===== src/rtl/penc_pkg.sv =====
// Shared constants and helpers for the registered priority encoder family.
package penc_pkg;

    localparam logic MODE_FIXED = 1'b0;
    localparam logic MODE_RR    = 1'b1;

    // Decrement with wrap from 0 to n-1, so a pointer never leaves 0..n-1.
    function automatic int wrap_dec(input int idx, input int n);
        return (idx == 0) ? n - 1 : idx - 1;
    endfunction

endpackage


===== src/rtl/penc_hi.sv =====
// Combinational highest-set-bit encoder: index of the top set bit plus an any-set flag.
module penc_hi #(
    parameter  int N = 8,
    localparam int W = $clog2(N)
) (
    input  logic [N-1:0] vec,
    output logic [W-1:0] idx,
    output logic         any
);

    always_comb begin
        // NOTE: defaults before the loop keep every path assigned, so no latch is inferred.
        idx = '0;
        any = 1'b0;
        // Ascending scan: the last hit, i.e. the highest set bit, wins.
        for (int i = 0; i < N; i++) begin
            if (vec[i]) begin
                idx = W'(i);
                any = 1'b1;
            end
        end
    end

endmodule


===== src/rtl/penc_rr_reg.sv =====
// Registered N-input priority encoder, fixed or round-robin, with a valid/ready output.
module penc_rr_reg
    import penc_pkg::*;
#(
    parameter  int N = 8,
    localparam int W = $clog2(N)
) (
    input  logic         clk,
    input  logic         rst,
    input  logic [N-1:0] req,
    input  logic         mode,
    output logic [W-1:0] out_idx,
    output logic         out_valid,
    input  logic         out_ready
);

    logic [W-1:0] ptr;
    logic [N-1:0] mask;
    logic [N-1:0] masked;
    logic [W-1:0] m_idx;
    logic [W-1:0] r_idx;
    logic [W-1:0] winner;
    logic         m_any;
    logic         r_any;
    logic         load;
    logic         accept;

    // Sources at or below ptr get first look; the rest are reached by wrapping.
    always_comb begin
        mask = '0;
        for (int i = 0; i < N; i++) begin
            mask[i] = (i <= int'(ptr));
        end
    end

    assign masked = req & mask;

    penc_hi #(.N(N)) u_hi_masked (
        .vec (masked),
        .idx (m_idx),
        .any (m_any)
    );

    penc_hi #(.N(N)) u_hi_req (
        .vec (req),
        .idx (r_idx),
        .any (r_any)
    );

    assign winner = (mode == MODE_RR && m_any) ? m_idx : r_idx;
    assign load   = !out_valid || out_ready;
    assign accept = out_valid && out_ready;

    // NOTE: all state here uses non-blocking assignments so every register sees pre-edge values.
    always_ff @(posedge clk) begin
        if (rst) begin
            out_valid <= 1'b0;
            out_idx   <= '0;
            ptr       <= W'(N - 1);
        end else begin
            // Just-served source drops to lowest priority; ptr is frozen in fixed mode.
            if (accept && mode == MODE_RR) begin
                ptr <= W'(wrap_dec(int'(out_idx), N));
            end
            if (load) begin
                if (r_any) begin
                    out_idx   <= winner;
                    out_valid <= 1'b1;
                end else begin
                    out_valid <= 1'b0;
                end
            end
        end
    end

endmodule


===== config.mk =====
export PLATFORM = asap7
export DESIGN_NAME = penc_rr_reg
export DESIGN_NICKNAME = d
export VERILOG_FILES = /design/src/rtl/penc_pkg.sv /design/src/rtl/penc_hi.sv /design/src/rtl/penc_rr_reg.sv
export SDC_FILE = /design/constraint.sdc
export NUM_CORES = 1
export LEC_CHECK = 0
export BUFFER_PORTS_ARGS = -buffer_cell BUFx4_ASAP7_75t_R
export CAP_MARGIN = 40
export CORE_AREA = 2.5 2.5 6.6 6.8
export CORNER = BC
export CTS_BUF_LIST = BUFx16f_ASAP7_75t_R
export DETAILED_ROUTE_END_ITERATION = 12
export DIE_AREA = 0 0 9.1 9.3
export PLACE_DENSITY_LB_ADDON = 0.25
export SYNTH_ARGS = -nofsm -noshare
export SYNTH_HDL_FRONTEND = slang
export SYNTH_HIERARCHICAL = 1
export SYNTH_MINIMUM_KEEP_SIZE = 0
export SYNTH_SLANG_ARGS = --single-unit

===== constraint.sdc =====
# times in ps, capacitances in fF
create_clock -name clk -period 260 [get_ports clk]
set_input_delay 39 -clock clk [delete_from_list [all_inputs] [get_ports clk]]
set_output_delay 39 -clock clk [all_outputs]
set_load 5 [all_outputs]

==> reports/results.ini, run 1 <==
[outcome]
status = complete, no violations

[job]
maxCapViolCount = 0

[finish]
drive_above_1_share = 0.3871
syn2layout_area_growth_pct = 39.58
antenna_cells = 0
stdcell_count = 123
nNetsFinal = 106
layout_commonest_cell = BUFx4
mostFrequentLayoutCells = BUFx4 (15), INVx1 (12)
stdcell_area_sq_um = 11.52

[logic_synthesis]
syn_nets = 87
yosysSeqAreaShare = 0.2473
synth_area_leaders = DFFHQNx1 (25%), OA21x2 (8.7%), AO21x1 (7.4%)
avgSynthCellArea_sq_um = 0.1100
ys_warn_count = 34
synth-seq-cells = 7
netlist_area_sq_um = 8.252
yosysTopAreaCell = DFFHQNx1
syn_inst = 75
yosysTopAreaCellShare = 0.2473
synth_cell_type_count = 20

[die]
core_sq_um = 16.40
ios = 16
dieHeight_um = 9.300
initial_core_util = 0.5031
die_w_um = 9.100
rows = 15
die_area_sq_um = 84.63

[routing]
drt-total-wl_um = 179
dr.first_iter.drc_count = 24
ant_nets = 0
routed_via_density = 5.577
route.detailed.drc = 0
drtPass1Iterations = 3
num_vias = 686
routedWlPerCell_um = 1.455

[setup_path]
start_kind = flip-flop
crit_buf_inv = 1
cpLargestDelayFamily = simple AND/OR/NAND/NOR gates
crit_fanout = 6
worst-setup-path-type = reg2reg
critPathMaxStageDelay_ps = 42
crit_arrival_ps = 232
cp_cell_sequence = INVx1 > AND2x2 > OR4x2 > OR5x1 > NAND2x1 > AO21x1 > OA211x2
end_kind = flip-flop
slowest_stage = OR5x1
required_ps = 276

[sta]
final-hold-violation-count = 0
rsz0062_at_grt = false
finalSetupViolCount = 0
slew_headroom = 0.8073
worstMarginPinSlew_ps = 61.65
slew_violations = 0
max_clock_freq_mhz = 4626
skew_ps = 0.9713
finalCriticalPeriod_ps = 216.2
min_period_over_period = 0.8314
finalSetupTns_ps = 0
setup_slack_ps = 43.83

[placed_design]
dp_hpwl_um = 158.6
gp_congestion = 0.5114
io_buffers = 15
placed_area_sq_um = 10.51
dp_cells = 119
place_ws_ps = 42.36

[clock_network]
clkLatencyLatePin_ps = 27
clockBufferDepth = 2
cts-hold-fix-buffers = 0
cts_tree = built
cts.sinks = 7
clock-root-buffer = BUFx16f
cts_buffers = 3
htree_levels = 1
cts_setup_buffers = 0
clkSlewWorstSetupHoldPaths_ps = 6
cts_resized = 0

[global_routing]
overflow = 0
use_m4 = 0.02184
grt_start_max_net_pins = 9
grt_pass1_wl_um = 299
grt_util_m2 = 0.04725
m3_usage = 0.05220
first_global_vias = 733
busiest_layer = M3
grt_use_total = 0.02828

[power]
report.power.total_uw = 223.6
cellPowerDensity_nw_per_um2 = 19410
ir_drop_mv = 7.361
p_leak_nw = 7.220

[min_path]
hold_path.class = in2reg

metal layers:
metal | part of all wire | routed length (um)
M7 | 0 | 0
M6 | 0 | 0
M5 | 0.084 | 15
M4 | 0.11 | 20
M3 | 0.45 | 80
M2 | 0.35 | 62
per-stage QoR:
| step | hold WS, ps | util |
|---|---|---|
| 2_1_floorplan | 40.98 | - |
| 3_3_place_gp | 52.94 | 0.6409 |
| 3_5_place_dp | 53.67 | 0.6409 |
| 4_1_cts | 32.24 | 0.7022 |
| 5_1_grt | 32.64 | 0.7022 |
| 6_report | 32.82 | 0.7022 |
cell usage after synthesis:
master,count
INVx1,11
AO21x1,7
DFFHQNx1,7
NOR2x1,7
OA21x2,7
NAND2x1,6
AND3x1,5
OR3x1,4
AND2x2,3
AO221x1,3
OA211x2,3
OAI21x1,2
OR4x2,2
OR5x1,2
AND4x1,1
AOI211x1,1
BUFx6f,1
INVx2,1
OR2x2,1
XNOR2x2,1
final cells by class:
cell class	count	area (sq um)
timing repair buffer	15	1.531
clock inverter	1	0.04374
fill	88	4.884
sequential	7	2.041
multi-input combinational	55	5.526
clock buffer	3	0.9623
tap	30	0.8748
inverter	12	0.5395
cells by family after synthesis:
group,Yosys count,synth area share
AND/OR/NAND/NOR,31,0.3445
AO/OA/AOI/OAI,23,0.3057
buffers and inverters,13,0.08304
flip-flops,7,0.2473
XOR/XNOR,1,0.01943
power by group:
part | internal [mW] | switching (mW) | leakage, nW | total [mW]
registers | 0.0443 | 0.00453 | 1.01 | 0.0489
clock network | 0.106 | 0.0241 | 0.995 | 0.130
logic | 0.0251 | 0.0199 | 5.21 | 0.0450
total | 0.175 | 0.0486 | 7.22 | 0.224
flip-flops by register name, indices dropped and copies added, names as in the netlist:
signal and cells:
out_idx 3, ptr 3, out_valid 1
final timing paths:
check	start	endpoint	slack [ps]	cells past startpoint
worst min register to register	ptr[0]	ptr[0]	54	2
worst max-delay path	ptr[2]	out_idx[2]	44	7
worst min-delay path	rst	ptr[0]	33	2
worst max register to register	ptr[2]	out_idx[2]	44	7
Power figures use the tool's default switching activity.
==> run 2, diff against run 1 <==
--- a/config.mk
+++ b/config.mk
@@ -7,11 +7,11 @@
 export LEC_CHECK = 0
 export BUFFER_PORTS_ARGS = -buffer_cell BUFx4_ASAP7_75t_R
 export CAP_MARGIN = 40
-export CORE_AREA = 2.5 2.5 6.6 6.8
+export CORE_MARGIN = 2.5
+export CORE_UTILIZATION = 47
 export CORNER = BC
 export CTS_BUF_LIST = BUFx16f_ASAP7_75t_R
 export DETAILED_ROUTE_END_ITERATION = 12
-export DIE_AREA = 0 0 9.1 9.3
 export PLACE_DENSITY_LB_ADDON = 0.25
 export SYNTH_ARGS = -nofsm -noshare
 export SYNTH_HDL_FRONTEND = slang
==> constraint.sdc (replaced) <==
# times in ps, capacitances in fF
create_clock -name clk -period 195 [get_ports clk]
set_input_delay 29.25 -clock clk [delete_from_list [all_inputs] [get_ports clk]]
set_output_delay 29.25 -clock clk [all_outputs]
set_load 5 [all_outputs]
==> run 2 against run 1 <==
  * The flow now finishes with violations (negative setup slack)
  * Sequential share of layout area down 1.3 points
  * Via count rose by 11%
  * Highest routed layer unchanged
  * Sequential power grew 33%
  * Critical path type unchanged
  * Routed wire length increased by 22%
  * Largest power group unchanged
==> reports/results.ini, run 2 (synthesis gave the netlist of run 1 again) <==
[setup_path]
regToRegSetupSlack_ps = -8
crit_fanout = 4
r2r_start = ptr[2]
end_kind = flip-flop
required_ps = 211
slowest_stage = DFFHQNx1
r2r-end = out_idx[2]
critPathMaxStageDelay_ps = 42
start_kind = flip-flop
crit_buf_inv = 0
cpLargestDelayFamily = simple AND/OR/NAND/NOR gates
worst-setup-path-type = reg2reg
crit_arrival_ps = 219
cp_cell_sequence = NOR2x1 > AND3x1 > OR4x2 > OR5x1 > NAND2x1 > AO21x1 > OA211x2
rr_worst_depth = 7

[clock_network]
cts.sinks = 7
clkLatencyLatePin_ps = 27
clock-root-buffer = BUFx16f
clockBufferDepth = 2
clkSlewWorstSetupHoldPaths_ps = 6
htree_levels = 1
cts_buffers = 3
cts_tree = built
cts-hold-fix-buffers = 0

[finish]
mostFrequentLayoutCells = BUFx4 (15), INVx1 (11), BUFx3 (11)
top_regs = out_idx (3), ptr (3), out_valid (1)
drive_above_1_share = 0.4615
syn2layout_area_growth_pct = 50.71
antenna_cells = 0
nNetsFinal = 117
finalCoreUtilization = 0.8017
stdcell_count = 132
layout_commonest_cell = BUFx4
nFillCells = 80

[min_path]
min_from = rst
whs_endpoint = ptr[0]
hold_path.class = in2reg
worstHoldPathCells = 2

[placed_design]
dp_hpwl_um = 181.4
dp_cells = 127
io_buffers = 15
gp_congestion = 0.5011

[global_routing]
grt_use_total = 0.03343
grt_start_max_net_pins = 9
grt_pass1_wl_um = 365
m3_usage = 0.07143
busiest_layer = M3
grt_util_m2 = 0.05417
first_global_vias = 818
use_m4 = 0.02552
overflow = 0

[routing]
routedWlPerCell_um = 1.652
wl_m4_um = 25
drtPass1Iterations = 2
route.detailed.drc = 0
num_vias = 764
drt-total-wl_um = 218
dr.first_iter.drc_count = 22
wl_m3_um = 112
m2_length_um = 70
ant_nets = 0
routed_via_density = 5.788

[die]
rows = 14
die_w_um = 9.190
die_area_sq_um = 84.46
ios = 16
core_sq_um = 15.51
initial_core_util = 0.5319
dieHeight_um = 9.190

[sta]
final-hold-violation-count = 0
worstMarginPinSlew_ps = 60.53
max_clock_freq_mhz = 4919
hold_ws_ps = 24.06
finalSetupTns_ps = -23.54
setup_slack_ps = -8.276
rsz0062_at_grt = true
slew_headroom = 0.8108
finalSetupViolCount = 3
slew_violations = 0
finalCriticalPeriod_ps = 203.3
min_period_over_period = 1.042
skew_ps = 0.9747

[outcome]
status = finished with violations
violations = negative setup slack

[job]
maxCapViolCount = 0

[power]
cellPowerDensity_nw_per_um2 = 24820
ir_drop_mv = 13.63
p_leak_nw = 8.079
report.power.total_uw = 308.6

## run 2: changes by cell type in the layout (fill, tap and decap cells not counted), sizes merged
cell	before	now
BUF	18	29
## run 2: worst max path at each step
stage	slack, ps	startpoint	cells after the start	end
after global placement	-14	ptr[2]	7	out_idx[2]
final	-8	ptr[2]	7	out_idx[2]
after global routing	-10	ptr[1]	7	out_idx[2]
after detailed placement	-17	ptr[2]	7	out_idx[2]
after CTS	-5	ptr[2]	7	out_idx[2]
after floorplan	-14	ptr[0]	7	out_idx[0]
## run 2: report_power, final
| part | switching (mW) | internal [mW] | total, mW | leakage, nW |
|---|---|---|---|---|
| Combinational | 0.0296 | 0.0400 | 0.0696 | 6.07 |
| Sequential | 0.00604 | 0.0591 | 0.0652 | 1.01 |
| Clock | 0.0331 | 0.141 | 0.174 | 0.995 |
## run 2: metal layers
layer	vias to the layer above	share of wire
M1	323	-
M2	384	0.32
M3	39	0.51
M4	18	0.11
M5	0	0.046
M6	0	0
M7	-	0
## run 2: per-stage QoR
step	setup WS [ps]	area (sq um)
final	-8.276	12.44
after global routing	-9.995	12.44
after CTS	-5.447	12.44
after detailed placement	-16.71	11.34
after global placement	-13.51	11.34
after floorplan	-14.06	8.267
## run 2: layout make-up
cell class              instances  area [sq um]  share of cell area
clock inverters                 1       0.04374            0.003517
inverters                      12        0.5540             0.04455
multi-input cells              55         5.526              0.4443
clock buffers                   3        0.9623             0.07737
well taps                      28        0.8165             0.06565
flip-flops and latches          7         2.041              0.1641
repair buffers                 26         2.493              0.2005
## run 2: worst reg2reg max path, delay by kind of cell, from the launching register on
family          cells  stage delay [ps]
simple gates        5              116
compound gates      2               33
flops               1               42
## run 2: what timing repair did
item / in CTS / in global routing
pin swaps: 2 / 0
resized for setup: 0 / 0
endpoints found under the setup margin: 3 / 3
setup buffers: 1 / 0
==> run 3, diff against run 2 <==
--- a/config.mk
+++ b/config.mk
@@ -12,7 +12,8 @@
 export CORNER = BC
 export CTS_BUF_LIST = BUFx16f_ASAP7_75t_R
 export DETAILED_ROUTE_END_ITERATION = 12
-export PLACE_DENSITY_LB_ADDON = 0.25
+export PLACE_DENSITY = 0.77
+export RECOVER_POWER = 50
 export SYNTH_ARGS = -nofsm -noshare
 export SYNTH_HDL_FRONTEND = slang
 export SYNTH_HIERARCHICAL = 1
==> run 3 against run 2 <==
  * The run still ends with negative setup slack unresolved
  * Non-clock buffer count up 1
  * Combinational power shrank 0.9%
  * Cell area grew 0.59%
  * First-iteration DRC count shrank 68%
  * Critical endpoint is now out_idx[0]
  * Largest cell class unchanged
  * Largest power group unchanged
  * Highest routed layer unchanged
==> reports/results.ini, run 3 (synthesis gave the netlist of run 1 again) <==
[routing]
route.detailed.drc = 0
wl_m4_um = 22
routedWlPerCell_um = 1.579
m2_length_um = 67
wl_m3_um = 103
drtPass1Iterations = 3
dr.first_iter.drc_count = 7
routed_via_density = 5.940
drt-total-wl_um = 210
num_vias = 790
ant_nets = 0

[clock_network]
cts-hold-fix-buffers = 0
cts.sinks = 7
cts_tree = built
cts_buffers = 3
clkLatencyLatePin_ps = 27
clockBufferDepth = 2
cts_resized = 0
clock-root-buffer = BUFx16f
clkSlewWorstSetupHoldPaths_ps = 6
htree_levels = 1

[placed_design]
io_buffers = 15
dp_cells = 127
dp_hpwl_um = 178.8
gp_congestion = 0.5198
place_ws_ps = -17.37

[outcome]
violations = negative setup slack
status = finished with violations

[finish]
seq_area_sq_um = 2.041
drive_above_1_share = 0.4667
multi_input_area_sq_um = 5.526
top_regs = out_idx (3), ptr (3), out_valid (1)
syn2layout_area_growth_pct = 51.59
antenna_cells = 0
layout_commonest_cell = BUFx4
mostFrequentLayoutCells = BUFx4 (15), INVx1 (11), BUFx3 (11)
nNetsFinal = 118
stdcell_count = 133
nFillCells = 77

[global_routing]
m3_usage = 0.06290
grt_util_m2 = 0.05495
grt_use_total = 0.03149
overflow = 0
first_global_vias = 783
grt_pass1_wl_um = 344
grt_start_max_net_pins = 9
busiest_layer = M3
use_m4 = 0.02032

[min_path]
hold_path.class = in2reg
whs_endpoint = ptr[0]
min_from = rst
worstHoldPathCells = 2

[die]
die_area_sq_um = 84.46
initial_core_util = 0.5319
die_w_um = 9.190
ios = 16
rows = 14
core_sq_um = 15.51
dieHeight_um = 9.190

[power]
pwr-share-seq = 0.212
combPwrFrac = 0.224
swShare = 0.2221
ir_drop_mv = 10.28
p_int_uw = 239.7
clockPowerShare = 0.564
p_sw_uw = 68.44
p_leak_nw = 8.215
cellPowerDensity_nw_per_um2 = 24630

[setup_path]
crit_buf_inv = 0
end_kind = flip-flop
cp_cell_sequence = NOR2x1 > AND3x1 > OR4x2 > OR5x1 > NAND2x1 > AO21x1 > OA211x2
critPathMaxStageDelay_ps = 46
cpLargestDelayFamily = simple AND/OR/NAND/NOR gates
required_ps = 210
start_kind = flip-flop
rr_worst_depth = 7
regToRegSetupSlack_ps = -7
crit_arrival_ps = 217
worst-setup-path-type = reg2reg
crit_fanout = 4
slowest_stage = DFFHQNx1
r2r-end = out_idx[0]
r2r_start = ptr[1]

[job]
maxCapViolCount = 0

[sta]
slew_headroom = 0.8078
skew_ps = 0.8567
slew_violations = 0
setup_slack_ps = -6.702
finalCriticalPeriod_ps = 201.7
rsz0062_at_grt = true
max_clock_freq_mhz = 4958
worstMarginPinSlew_ps = 61.52
finalSetupViolCount = 3
finalSetupTns_ps = -19.01
final-hold-violation-count = 0
min_period_over_period = 1.034

[run 3: power by group through the flow]
stage	logic (mW)	registers [mW]	clock network (mW)
2_1_floorplan	0.0431	0.0643	0
3_3_place_gp	0.0675	0.0660	0
3_5_place_dp	0.0680	0.0661	0
4_1_cts	0.0685	0.0652	0.175
5_1_grt	0.0716	0.0656	0.177
6_report	0.0690	0.0653	0.174
[run 3: routing by layer]
layer  share of wire  up-vias
M5             0.081        0
M4              0.10       13
M6                 0        0
M3              0.49       49
M2              0.32      403
M1                 -      325
M7                 0        -
[run 3: layout make-up]
cell class,count,share of cell area
clock buffer,3,0.07692
clock inverter,1,0.003497
inverter,12,0.04429
multi-input combinational,55,0.4417
sequential,7,0.1632
tap,28,0.06527
timing repair buffer,27,0.2051
[run 3: what timing repair did]
action                     4_1_cts  5_1_grt
setup endpoints to repair        3        3
pin swaps                        5        0
setup buffers                    0        2
[run 3: how the worst max path moves through the flow]
stage,startpoint,end,slack (ps),cells after the start
floorplan,ptr[0],out_idx[0],-14,7
global placement,ptr[1],out_idx[0],-17,7
detailed placement,ptr[1],out_idx[0],-17,7
CTS,ptr[1],out_idx[0],-7,7
global route,ptr[1],out_idx[0],-13,7
finish,ptr[1],out_idx[0],-7,7
[run 3: worst register-to-register path, stage by stage, from the launching register on]
cell and delay [ps]:
DFFHQNx1 46, NOR2x1 13, AND3x1 16, OR4x2 31, OR5x1 35, NAND2x1 16
AO21x1 15, OA211x2 18
[run 3: metrics by stage]
stage               area, sq um  hold WS (ps)  power [mW]  utilization
detailed placement        11.34         50.88      0.1340       0.7312
floorplan                 8.267         31.23      0.1074            -
finish                    12.51         23.41      0.3082       0.8064
global route              12.51         22.64      0.3140       0.8064
global placement          11.34         50.99      0.1334       0.7312
CTS                       12.35         22.74      0.3082       0.7961
